File: src/rtl/seq_game_pkg.sv
// -----------------------------------------------------------------------------
// seq_game_pkg
// Shared definitions for the sequence-memory game core:
//   - FSM state encodings (plain 3-bit constants so older tooling can read them)
//   - Galois LFSR feedback mask and single-step function
//   - onehot() helper that turns a button symbol into an LED/button pattern
// -----------------------------------------------------------------------------
package seq_game_pkg;

  localparam logic [2:0] ST_IDLE     = 3'd0;
  localparam logic [2:0] ST_GEN      = 3'd1;
  localparam logic [2:0] ST_SHOW_ON  = 3'd2;
  localparam logic [2:0] ST_SHOW_OFF = 3'd3;
  localparam logic [2:0] ST_INPUT    = 3'd4;
  localparam logic [2:0] ST_WIN      = 3'd5;
  localparam logic [2:0] ST_LOSE     = 3'd6;

  localparam logic [15:0] LFSR_MASK = 16'hB400;

  // One step of the 16-bit Galois LFSR: shift right, apply mask when the
  // bit shifted out was 1.
  function automatic logic [15:0] lfsr_step(input logic [15:0] s);
    return {1'b0, s[15:1]} ^ (s[0] ? LFSR_MASK : 16'h0000);
  endfunction

  // Symbol (up to 4 bits) to a 16-bit one-hot pattern; callers truncate to
  // their button count.
  function automatic logic [15:0] onehot(input logic [3:0] sym);
    return 16'h0001 << sym;
  endfunction

endpackage

File: src/rtl/seq_lfsr16.sv
// -----------------------------------------------------------------------------
// seq_lfsr16
// 16-bit Galois LFSR used as the symbol source of the game core.
// Ports:
//   clk    in   rising-edge clock
//   reset  in   synchronous active-high reset, loads seed
//   en     in   advance one step on this edge
//   seed   in   16-bit load value (must be non-zero)
//   q      out  current LFSR state
// -----------------------------------------------------------------------------
module seq_lfsr16
  import seq_game_pkg::*;
(
  input  logic        clk,
  input  logic        reset,
  input  logic        en,
  input  logic [15:0] seed,
  output logic [15:0] q
);

  logic [15:0] state_q;

  always_ff @(posedge clk) begin
    if (reset) begin
      state_q <= seed;
    end else if (en) begin
      state_q <= lfsr_step(state_q);
    end
  end

  assign q = state_q;

endmodule

File: src/rtl/seq_game_core.sv
// -----------------------------------------------------------------------------
// seq_game_core
// Simon-style sequence-memory game engine. Each level appends one random
// symbol, plays the whole sequence back on the LEDs, then waits for the player
// to repeat it on the buttons.
// Ports:
//   clk    in   rising-edge clock
//   reset  in   synchronous active-high reset (priority over on)
//   on     in   power enable; 0 forces IDLE with all outputs 0
//   start  in   begins a new game from IDLE/WIN/LOSE
//   b      in   NBTN debounced button levels
//   l      out  NBTN LED drive (one-hot during playback, echo of b in INPUT,
//               all-ones in WIN)
//   level  out  current level, 0 in IDLE
//   busy   out  1 while generating/playing back
//   win    out  1 in WIN
//   lose   out  1 in LOSE
// -----------------------------------------------------------------------------
module seq_game_core
  import seq_game_pkg::*;
#(
  parameter int          NBTN      = 4,
  parameter int          MAX_LEVEL = 8,
  parameter int          SHOW_CYC  = 4,
  parameter int          GAP_CYC   = 2,
  parameter int          TIMEOUT   = 64,
  parameter logic [15:0] SEED      = 16'hACE1
)(
  input  logic                           clk,
  input  logic                           reset,
  input  logic                           on,
  input  logic                           start,
  input  logic [NBTN-1:0]                b,
  output logic [NBTN-1:0]                l,
  output logic [$clog2(MAX_LEVEL+1)-1:0] level,
  output logic                           busy,
  output logic                           win,
  output logic                           lose
);

  localparam int IW   = $clog2(NBTN);
  localparam int LW   = $clog2(MAX_LEVEL+1);
  localparam int AW   = (MAX_LEVEL > 1) ? $clog2(MAX_LEVEL) : 1;
  localparam int CMAX = (SHOW_CYC > GAP_CYC) ?
                        ((SHOW_CYC > TIMEOUT) ? SHOW_CYC : TIMEOUT) :
                        ((GAP_CYC > TIMEOUT) ? GAP_CYC : TIMEOUT);
  localparam int CW   = $clog2(CMAX+1);

  function automatic logic [NBTN-1:0] led_of(input logic [IW-1:0] s);
    return NBTN'(onehot(4'(s)));
  endfunction

  // Registers
  logic [2:0]      state_q, state_d;
  logic [LW-1:0]   level_q, level_d;
  logic [AW-1:0]   idx_q, idx_d;
  logic [CW-1:0]   cnt_q, cnt_d;        // shared show/gap/timeout down-counter
  logic [NBTN-1:0] l_q, l_d;
  logic [NBTN-1:0] b_q;
  logic            busy_q, win_q, lose_q;
  logic [IW-1:0]   seq_q [MAX_LEVEL];

  logic [15:0]     lfsr_q;
  logic            lfsr_en;
  logic [IW-1:0]   sym_new;
  logic            wr_en;
  logic [LW-1:0]   level_m1;
  logic            last;
  logic            press;
  logic [NBTN-1:0] exp_led;

  seq_lfsr16 u_lfsr (
    .clk   (clk),
    .reset (reset),
    .en    (lfsr_en),
    .seed  (SEED),
    .q     (lfsr_q)
  );

  // The stored symbol is taken from the LFSR value after this cycle's advance.
  assign lfsr_en  = on && (state_q == ST_GEN);
  assign sym_new  = IW'(lfsr_step(lfsr_q));
  assign level_m1 = level_q - LW'(1);
  assign last     = (LW'(idx_q) == level_m1);
  // A press is a rising edge out of the all-released state only.
  assign press    = (b_q == '0) && (b != '0);
  assign exp_led  = led_of(seq_q[idx_q]);

  always_comb begin
    state_d = state_q;
    level_d = level_q;
    idx_d   = idx_q;
    cnt_d   = cnt_q;
    l_d     = '0;
    wr_en   = 1'b0;
    if (!on) begin
      state_d = ST_IDLE;
      level_d = '0;
    end else begin
      case (state_q)
        ST_IDLE: begin
          if (start) begin
            state_d = ST_GEN;
            level_d = LW'(1);
          end
        end
        ST_GEN: begin
          wr_en   = 1'b1;
          idx_d   = '0;
          cnt_d   = CW'(SHOW_CYC-1);
          state_d = ST_SHOW_ON;
          // On level 1 the first symbol is the one being written right now.
          l_d     = led_of((level_m1 == '0) ? sym_new : seq_q[0]);
        end
        ST_SHOW_ON: begin
          if (cnt_q == '0) begin
            state_d = ST_SHOW_OFF;
            cnt_d   = CW'(GAP_CYC-1);
          end else begin
            cnt_d = cnt_q - CW'(1);
            l_d   = l_q;
          end
        end
        ST_SHOW_OFF: begin
          if (cnt_q != '0) begin
            cnt_d = cnt_q - CW'(1);
          end else if (last) begin
            idx_d   = '0;
            cnt_d   = CW'(TIMEOUT-1);
            state_d = ST_INPUT;
            l_d     = b;
          end else begin
            idx_d   = idx_q + AW'(1);
            cnt_d   = CW'(SHOW_CYC-1);
            state_d = ST_SHOW_ON;
            l_d     = led_of(seq_q[idx_d]);
          end
        end
        ST_INPUT: begin
          l_d = b;
          if (press) begin
            if (b != exp_led) begin
              state_d = ST_LOSE;
              l_d     = '0;
            end else if (!last) begin
              idx_d = idx_q + AW'(1);
              cnt_d = CW'(TIMEOUT-1);
            end else if (level_q == LW'(MAX_LEVEL)) begin
              state_d = ST_WIN;
              l_d     = '1;
            end else begin
              level_d = level_q + LW'(1);
              state_d = ST_GEN;
              l_d     = '0;
            end
          end else if (cnt_q == '0) begin
            state_d = ST_LOSE;
            l_d     = '0;
          end else begin
            cnt_d = cnt_q - CW'(1);
          end
        end
        ST_WIN, ST_LOSE: begin
          if (start) begin
            state_d = ST_GEN;
            level_d = LW'(1);
          end else if (state_q == ST_WIN) begin
            l_d = '1;
          end
        end
        default: begin
          state_d = ST_IDLE;
          level_d = '0;
        end
      endcase
    end
  end

  always_ff @(posedge clk) begin
    if (reset) begin
      state_q <= ST_IDLE;
      level_q <= '0;
      idx_q   <= '0;
      cnt_q   <= '0;
      l_q     <= '0;
      b_q     <= '0;
      busy_q  <= 1'b0;
      win_q   <= 1'b0;
      lose_q  <= 1'b0;
    end else begin
      state_q <= state_d;
      level_q <= level_d;
      idx_q   <= idx_d;
      cnt_q   <= cnt_d;
      l_q     <= l_d;
      b_q     <= b;
      busy_q  <= (state_d == ST_GEN) || (state_d == ST_SHOW_ON) ||
                 (state_d == ST_SHOW_OFF);
      win_q   <= (state_d == ST_WIN);
      lose_q  <= (state_d == ST_LOSE);
    end
  end

  // Sequence store has no reset; entries are always written before being read.
  always_ff @(posedge clk) begin
    if (wr_en) begin
      seq_q[AW'(level_m1)] <= sym_new;
    end
  end

  assign l     = l_q;
  assign level = level_q;
  assign busy  = busy_q;
  assign win   = win_q;
  assign lose  = lose_q;

endmodule

File: config.mk
export PLATFORM = asap7
export DESIGN_NAME = seq_game_core
export DESIGN_NICKNAME = d
export VERILOG_FILES = /design/src/rtl/seq_game_pkg.sv /design/src/rtl/seq_lfsr16.sv /design/src/rtl/seq_game_core.sv
export SDC_FILE = /design/constraint.sdc
export NUM_CORES = 1
export LEC_CHECK = 0
export ABC_AREA = 1
export BUFFER_PORTS_ARGS = -buffer_cell BUFx2_ASAP7_75t_R
export CORE_MARGIN = 0.5
export CORE_UTILIZATION = 45
export CORNER = TC
export CTS_BUF_LIST = BUFx8_ASAP7_75t_R BUFx16f_ASAP7_75t_R
export DETAILED_ROUTE_END_ITERATION = 10
export GPL_TIMING_DRIVEN = 0
export PLACE_DENSITY = 0.66
export SYNTH_ARGS = -nofsm -noshare
export SYNTH_HDL_FRONTEND = slang
export SYNTH_HIERARCHICAL = 1
export SYNTH_MINIMUM_KEEP_SIZE = 0
export SYNTH_SLANG_ARGS = --single-unit
File: constraint.sdc
# times in ps, capacitances in fF
create_clock -name clk -period 287 [get_ports clk]
set_input_delay 28.7 -clock clk [delete_from_list [all_inputs] [get_ports clk]]
set_output_delay 28.7 -clock clk [all_outputs]
set_load 1 [all_outputs]
==> flow_metrics.tcl, run 1 <==
set metrics [dict create \
    finalSetupViolations 27 \
    grt_setup_unrepaired "true" \
    drv_slew 0 \
    synth_ff_type "DFFHQNx1" \
    fp.dieArea_sq_um 182 \
    powerDensity_mw_per_mm2 8910 \
    path_cells "BUFx6f > NOR2x1 > INVx1 > AOI21x1 > OAI21x1 > NAND2x2 > OAI21x1 > NAND3x1 > NOR2x1 > AOI21x1 > BUFx6f > OAI21x1 > AOI21x1" \
    antenna_cells 0 \
    drt_pass1_iterations 4 \
    drt_wl_total_mm 1.24 \
    fillerInstances 809 \
    ioPinCount 19 \
    final_core_util_pct 51.4 \
    async_flop_share_pct 0 \
    drc_errors 0 \
    critPathMaxStageDelay_ps 73 \
    slew-limit-headroom_pct 73.9 \
    cts_root_buffer "BUFx8" \
    row_count 46 \
    cts_sinks 63 \
    vias_per_cell 6.30 \
    crit_required_ps 325 \
    top_usage_layer "M2" \
    p_leak_nw 74.2 \
    overflow 0 \
    gr-usage-m3_pct 18.7 \
    final_nets 666 \
    vdd_drop_max_v 0.00279 \
    timing.critical_path.buf_inv 3 \
    run_status "complete, but fails checks" \
    synth_top_area_cell "DFFHQNx1" \
    first_iter_violations 101 \
    synth_cell_types 39 \
    avgSynthCellArea_sq_um 0.118 \
    syn_inst 595 \
    yosys-top-cells-count "INVx1 (80), NOR2x1 (70), AOI21x1 (67), NAND2x1 (67), DFFHQNx1 (63)" \
    critPathSlowestCell "DFFHQNx2" \
    synth_top_area_share_pct 26.2 \
    finalCritPeriodShare_pct 119 \
    cts_tree "done" \
    fin_worst_hold_slack_ps 8.32 \
    crit_fanout 5 \
    yosysWarningCount 33 \
    arrival_ps 380 \
    grt_pass1_vias 4437 \
    grt_max_degree 11 \
    hold_viol 0 \
    synth_area_sq_um 70.2 \
    place_congestion 0.565 \
    min_period_ps 342 \
    grt_use_m2_pct 20.5 \
    drive_above_1_share_pct 25.2 \
    maxCapViolCount 0 \
    port-buffer-count 16 \
    die_h_microns 13.5 \
    crit_path_end_kind "flop" \
    min_from "on" \
    core_area_sq_um 154 \
    synthMostInstantiatedCell "INVx1" \
    failed_checks "negative setup slack" \
    grt_use_m4_pct 2.72 \
    start_util_pct 45.5 \
    max_freq_mhz 2930 \
    hpwlAfterDp_microns 993 \
    area_delta_synth_final_pct 12.9 \
    routedWlPerCell_microns 1.65 \
    path_clk_slew_ps 14 \
    finalClockSkew_ps 3.50 \
    crit_family "compound AO/OA/AOI/OAI gates" \
    multi_input_area_sq_um 44.5 \
    fin_ws_ps -54.8 \
    die-width_microns 13.5 \
    track_usage_pct 9.00 \
    synth-seq-area-share_pct 26.2 \
    vias 4754 \
    cp-start-kind "flop" \
    seq_area_sq_um 18.4 \
    ant_nets 0 \
    tightest_slew_ps 83.6 \
    critPathKind "reg2reg" \
    clockBufferDepth 2 \
    synth_area_leaders "DFFHQNx1 (26%), AOI21x1 (11%), OAI21x1 (9.8%)" \
    cts_buffers 9 \
    htree_levels 3 \
    clk_latency_ps 54 \
    grt_pass1_wl_mm 2.07 \
    hold_path.class "in2reg" \
    ys_ff_latch 63 \
]
-- state kept, by name, summed over array words and instances, names as in the netlist, named ones only --
register  cells
state_q       3
u_lfsr/q     16
level         4
busy          1
lose          1
b_q           4
seq_q        16
cnt_q         7
l             4
win           1
idx_q         3
-- worst min-delay path: cells and delay by family --
kind | cells | cell delay [ps]
buf+inv | 1 | 24
compound gates | 1 | 10
simple gates | 1 | 9
-- kinds of logic (layout without fill, tap and decap cells) --
family	count (synthesis)	after routing	share of synthesized area, %
AOI/OAI and AO/OA	179	179	28.2
xor gates and xnor gates	10	10	2.31
other	2	16	0.125
and+or+nand+nor	225	225	32.4
DFF	63	63	26.2
buffers and inverters	116	170	10.8
-- routing by layer --
layer / routed length, microns / vias to the layer above
M1: - / 2014
M2: 496 / 2557
M3: 658 / 166
M4: 73 / 17
M5: 14 / 0
M6: 0 / 0
M7: 0 / -
-- metrics by stage --
| step | instances | setup TNS [ps] | worst slack, ps | area, sq um | total power [mW] |
|---|---|---|---|---|---|
| finish | 755 | -1213 | -54.8 | 79.3 | 0.706 |
| global route | 755 | -1549 | -67.8 | 79.3 | 0.729 |
| CTS | 744 | -1310 | -58.0 | 78.3 | 0.709 |
| detailed placement | 717 | -1626 | -69.9 | 74.7 | 0.488 |
| global placement | 717 | -1585 | -69.4 | 74.7 | 0.486 |
| floorplan | 609 | -745 | -37.5 | 70.9 | 0.468 |
-- cell type report --
| cell class | instances | share of cell area (%) |
|---|---|---|
| clock buffers | 10 | 2.21 |
| multi-input cells | 414 | 56.1 |
| repair buffers | 38 | 4.12 |
| clock inverters | 6 | 0.423 |
| tie cells | 16 | 0.883 |
| well taps | 92 | 3.38 |
| plain buffers | 17 | 2.63 |
| inverters | 99 | 7.02 |
| flip-flops and latches | 63 | 23.2 |
-- repair_timing --
item | CTS | global route
pin swaps | 12 | 13
resized for setup | 10 | 2
setup buffers | 10 | 11
endpoints found under the hold margin | 0 | 0
gates cloned | 1 | 0
setup endpoints to repair | 43 | 30
hold buffers | 0 | 0
-- final timing paths --
kind / to / slack [ps] / cells after the start
setup reg to reg: level[1] / -55 / 13
hold reg to reg: u_lfsr/q[14] / 68 / 3
setup / recovery: level[1] / -55 / 13
hold / removal: busy / 8 / 3
-- placed cells by master, fill, tap and decap left out, types with 9 or more instances in the layout --
cell / instances
INVx1: 77
NOR2x1: 70
AOI21x1: 67
NAND2x1: 65
DFFHQNx1: 61
OAI21x1: 59
AO21x1: 34
BUFx3: 23
AND2x2: 21
BUFx2: 21
NAND3x1: 17
AND3x1: 15
NAND2x2: 14
OA21x2: 14
INVx2: 13
BUFx8: 10
INVx8: 9
-- where the power goes --
group / internal (mW) / switching, mW
registers: 0.285 / 0.0215
clock network: 0.123 / 0.0978
logic: 0.0732 / 0.106
(Power assumes the default switching activity.)
==> run 2, diff against run 1 <==
==> constraint.sdc (replaced) <==
# times in ps, capacitances in fF
create_clock -name clk -period 287 [get_ports clk]
set_input_delay 14.35 -clock clk [delete_from_list [all_inputs] [get_ports clk]]
set_output_delay 14.35 -clock clk [all_outputs]
set_load 1 [all_outputs]
==> run 2 against run 1 <==
Effect of this change: the run still ends with negative setup slack unresolved; maximum frequency up 0.12%; total power about the same; sequential share of layout area about the same; worst hold slack worse by 5.9 ps; clock skew increased by 0.11 ps; final cell count rose by 0.13%; clock power is essentially flat; highest routed layer unchanged.
==> flow_metrics.tcl, run 2 (synthesis gave the netlist of run 1 again) <==
set metrics [dict create \
    cts_root_buffer "BUFx8" \
    vias_per_cell 6.28 \
    slew-limit-headroom_pct 73.6 \
    failed_checks "negative setup slack" \
    cp-start-kind "flop" \
    core_area_sq_um 154 \
    max_freq_mhz 2930 \
    place_congestion 0.565 \
    final_cell_mix "INVx1 (77), NOR2x1 (70), AOI21x1 (67)" \
    drc_errors 0 \
    arrival_ps 379 \
    path_cells "BUFx6f > NOR2x1 > INVx1 > AOI21x1 > OAI21x1 > NAND2x2 > OAI21x1 > NAND3x1 > NOR2x1 > AOI21x1 > BUFx6f > OAI21x1 > AOI21x1" \
    hold_path.class "in2reg" \
    grt_max_degree 11 \
    drt_wl_total_mm 1.24 \
    track_usage_pct 9.00 \
    ioPinCount 19 \
    powerDensity_mw_per_mm2 8910 \
    drt_pass1_iterations 4 \
    fillerInstances 807 \
    fp.dieArea_sq_um 182 \
    timing.critical_path.buf_inv 3 \
    min_period_ps 341 \
    drv_slew 0 \
    vdd_drop_max_v 0.00279 \
    ant_nets 0 \
    clk_latency_ps 54 \
    hold_viol 0 \
    run_status "complete, but fails checks" \
    place_ws_ps -69.9 \
    critPathKind "reg2reg" \
    finalCritPeriodShare_pct 119 \
    start_util_pct 45.5 \
    final_common_cell "INVx1" \
    routedWlPerCell_microns 1.64 \
    first_iter_violations 92 \
    critPathMaxStageDelay_ps 73 \
    grt_setup_unrepaired "true" \
    tightest_slew_ps 84.5 \
    cts_sinks 63 \
    grt_pass1_wl_mm 2.07 \
    vias 4748 \
    die_h_microns 13.5 \
    maxCapViolCount 0 \
    critPathSlowestCell "DFFHQNx2" \
    cts_buffers 9 \
    final_nets 667 \
    p_leak_nw 74.3 \
    die-width_microns 13.5 \
    crit_path_end_kind "flop" \
    clockBufferDepth 2 \
    fin_worst_hold_slack_ps 2.43 \
    hpwlAfterDp_microns 993 \
    overflow 0 \
    hold-path-cell-count 3 \
    antenna_cells 0 \
    fin_ws_ps -54.4 \
    final_core_util_pct 51.4 \
    crit_required_ps 325 \
    crit_cells 13 \
    drive_above_1_share_pct 25.3 \
    fin_cells 756 \
    finalSetupTns_ps -1200 \
    cts_tree "done" \
    place_inst 717 \
    area_delta_synth_final_pct 13.0 \
    port-buffer-count 16 \
    crit_fanout 5 \
    row_count 46 \
    path_clk_slew_ps 16 \
    rr_worst_depth 13 \
    finalClockSkew_ps 3.61 \
    grt_pass1_vias 4437 \
    htree_levels 3 \
    crit_family "compound AO/OA/AOI/OAI gates" \
    finalSetupViolations 27 \
]
-- run 2: metrics by stage --
stage	power [mW]	cell area [sq um]
global route	0.730	79.4
detailed placement	0.488	74.7
global placement	0.486	74.7
floorplan	0.468	70.9
CTS	0.709	78.4
finish	0.707	79.4
-- run 2: final timing paths --
kind                                    from            to  slack (ps)
worst min register to register  u_lfsr/q[15]  u_lfsr/q[14]          68
worst max-delay path                    flop      level[1]         -54
worst max register to register          flop      level[1]         -54
worst min-delay path                    b[3]        b_q[3]           2
-- run 2: timing repair --
item | CTS | global route
resized for setup | 10 | 2
hold buffers | 1 | 0
cloned | 1 | 0
setup endpoints to repair | 43 | 30
pin swaps | 12 | 13
hold endpoints to repair | 1 | 0
setup buffers | 10 | 11
-- run 2: worst reg2reg max path: cells and delay by family, from the launching register on --
family	cells	stage delay [ps]
compound gates	6	97
buf+inv	3	68
flops	1	73
simple gates	4	89
-- run 2: final cells by class --
cell class,instances,area [sq um],share of cell area [%]
sequential,63,18.4,23.2
tie,16,0.700,0.882
multi-input combinational,414,44.5,56.1
clock buffer,10,1.75,2.20
inverter,99,5.57,7.02
buffer,17,2.08,2.63
tap,92,2.68,3.38
timing repair buffer,39,3.34,4.21
clock inverter,6,0.335,0.423
-- run 2: report_power, final --
group          leakage [nW]  switching [mW]  internal (mW)
logic                  57.5           0.106         0.0734
registers              14.1          0.0215          0.285
clock network          2.67          0.0979          0.123
-- run 2: routing by layer --
metal	wire length (microns)	up-vias	track usage, %
M7	0	-	0
M6	0	0	0
M5	15	0	1.54
M4	71	21	2.70
M3	657	162	18.7
M2	495	2549	20.5
M1	-	2016	-
==> run 3, diff against run 2 <==
--- a/config.mk
+++ b/config.mk
@@ -7,6 +7,7 @@
 export LEC_CHECK = 0
 export ABC_AREA = 1
 export BUFFER_PORTS_ARGS = -buffer_cell BUFx2_ASAP7_75t_R
+export CORE_ASPECT_RATIO = 0.8
 export CORE_MARGIN = 0.5
 export CORE_UTILIZATION = 45
 export CORNER = TC
@@ -16,6 +17,4 @@
 export PLACE_DENSITY = 0.66
 export SYNTH_ARGS = -nofsm -noshare
 export SYNTH_HDL_FRONTEND = slang
-export SYNTH_HIERARCHICAL = 1
-export SYNTH_MINIMUM_KEEP_SIZE = 0
 export SYNTH_SLANG_ARGS = --single-unit
==> run 3 against run 2 <==
Effect of this change: the run still ends with negative setup slack unresolved; sequential cell count is the same; total power shrank 11%; critical endpoint is now cnt_q[0]; die area shrank 8.5%.
==> flow_metrics.tcl, run 3 <==
set metrics [dict create \
    synthXorXnorAreaFrac_pct 3.04 \
    core_area_sq_um 139 \
    synth-seq-area-share_pct 28.8 \
    area_delta_synth_final_pct 17.1 \
    r2r_setup_slack_ps -57 \
    tightest_slew_ps 81.5 \
    avgSynthCellArea_sq_um 0.118 \
    grt_pass1_vias 4248 \
    min_from "b[3]" \
    final_nets 622 \
    dr_wl_m3_microns 577 \
    clockBufferDepth 2 \
    antenna_cells 0 \
    dpl-instance-area_sq_um 67.9 \
    path_clk_slew_ps 14 \
    async_flop_share_pct 0 \
    rr_worst_depth 15 \
    grt_setup_unrepaired "true" \
    ant_nets 0 \
    finalSetupViolations 27 \
    powerDensity_mw_per_mm2 8450 \
    synth_cell_types 39 \
    hpwlAfterDp_microns 958 \
    r2r-end "cnt_q[0]" \
    die-width_microns 14.3 \
    multi_input_area_sq_um 40.3 \
    syn_inst 542 \
    hold_end "b_q[3]" \
    final_cell_mix "INVx1 (78), DFFHQNx1 (63), NOR2x1 (58)" \
    m2_length_microns 543 \
    fillerInstances 683 \
    synth_area_sq_um 63.7 \
    overflow 0 \
    crit_fanout 9 \
    hold_viol 0 \
    power_mw 0.630 \
    final_cell_area_sq_um 74.6 \
    arrival_ps 384 \
    die_h_microns 11.6 \
    yosys.area_share.adder_pct 0 \
    failed_checks "negative setup slack" \
    run_status "complete, but fails checks" \
    cts_tree "done" \
    first_iter_violations 85 \
    synth_compound_area_share_pct 28.4 \
    row_count 39 \
    finalClockSkew_ps 2.43 \
    port-buffer-count 17 \
    grt_pass1_wl_mm 2.02 \
    drv_slew 0 \
    drc_errors 0 \
    cts_sinks 63 \
    finalCritPeriodShare_pct 120 \
    maxCapViolCount 0 \
    clk_latency_ps 52 \
    drt_wl_total_mm 1.22 \
    synth_ff_type "DFFHQNx1" \
    fin_ws_ps -56.8 \
    synth_fp_nets 550 \
    min_period_ps 344 \
    yosys-top-cells-count "INVx1 (83), DFFHQNx1 (63), NOR2x1 (63)" \
    grt_max_degree 11 \
    synth_comb_area_leader "simple AND/OR/NAND/NOR gates" \
    vias_per_cell 6.54 \
    crit_path_end_kind "flop" \
    place_congestion 0.580 \
    hold-path-cell-count 3 \
    wl_m4_microns 91 \
    synth_top_area_share_pct 28.8 \
    drt_pass1_iterations 4 \
    slew-limit-headroom_pct 74.5 \
    yosysWarningCount 1 \
    crit_required_ps 327 \
    cts_root_buffer "BUFx8" \
    ys_ff_latch 63 \
    start_util_pct 45.7 \
    ioPinCount 19 \
    critPathKind "reg2reg" \
    htree_levels 3 \
    vias 4537 \
    hold_path.class "in2reg" \
    final_common_cell "INVx1" \
    max_freq_mhz 2910 \
    drive_above_1_share_pct 29.7 \
    p_leak_nw 76.5 \
    synth_top_area_cell "DFFHQNx1" \
    yosys.area_share.simple_pct 30.4 \
    synthMostInstantiatedCell "INVx1" \
    routedWlPerCell_microns 1.76 \
    vdd_drop_max_v 0.00286 \
    cp-start-kind "flop" \
    fp.dieArea_sq_um 167 \
    fin_worst_hold_slack_ps 4.17 \
    synth_area_leaders "DFFHQNx1 (29%), AOI21x1 (8.8%), NOR2x1 (8.7%)" \
    track_usage_pct 9.42 \
    cts_buffers 9 \
    seq_area_sq_um 18.4 \
]
run 3: changes by cell type after synthesis, moves of 7 or more:
cell / previous run / this run
AOI21x1: 67 / 48
OAI21x1: 59 / 45
NAND2x1: 67 / 55
INVx8: 9 / 0
NAND2x2: 12 / 4
NOR2x1: 70 / 63
OA21x2: 14 / 21
run 3: repair_timing:
item,CTS,global route
endpoints found under the setup margin,38,27
pin swaps,22,38
cloned,2,0
setup buffers,22,16
hold endpoints to repair,4,0
resized for setup,9,13
hold buffers,4,0
run 3: how the worst max path moves through the flow:
stage / to / startpoint / cells after the start
after global placement: cnt_q[1] / cnt_q[0] / 13
final: cnt_q[0] / flop / 15
after floorplan: win / flop / 13
after global routing: cnt_q[5] / flop / 14
after detailed placement: l[0] / cnt_q[0] / 13
after CTS: cnt_q[0] / flop / 14
run 3: report_power, final:
group,internal [mW],switching (mW)
clock network,0.120,0.0898
registers,0.275,0.00928
logic,0.0604,0.0757
total,0.455,0.175
run 3: worst max-delay path, cell delays in order (launching register included):
cell and delay [ps]:
DFFHQNx1 53, BUFx12 33, INVx8 14, NAND2x1 12, NAND2x1 14, INVx1 13
OAI21x1 26, AOI21x1 19, INVx2 12, OAI21x1 17, NAND3x2 25, NAND2x2 16
NAND2x2 20, BUFx6f 24, OAI21x1 14, NOR2x2 11
run 3: area by class of cell:
cell class                 count  area share (%)
multi-input combinational    372            54.1
timing repair buffer          61            7.33
inverter                      89            5.69
buffer                        18            2.62
clock inverter                 3           0.215
clock buffer                  10            2.35
tap                           78            3.05
sequential                    63            24.6
run 3: per-stage QoR:
stage	std cells	setup slack [ps]	util, %	setup TNS, ps
after floorplan	542	-54.9	-	-1074
after global placement	637	-79.6	48.7	-1836
after detailed placement	637	-84.6	48.7	-1989
after CTS	678	-58.4	52.2	-1307
after global routing	694	-68.8	53.5	-1547
final	694	-56.8	53.5	-1240
run 3: layer usage:
layer | global-route usage [%] | up-vias | part of all wire (%)
M3 | 18.2 | 175 | 47
M5 | 1.58 | 0 | 0.90
M7 | 0 | - | 0
M6 | 0 | 0 | 0
M1 | - | 1895 | -
M2 | 23.4 | 2451 | 44
M4 | 2.68 | 16 | 7.4
run 3: kinds of logic (layout without fill, tap and decap cells):
logic type | count (synthesis) | after routing
AO/OA/AOI/OAI | 164 | 164
XOR/XNOR | 12 | 12
buffers and inverters | 107 | 181
flip-flops | 63 | 63
AND/OR/NAND/NOR | 196 | 196
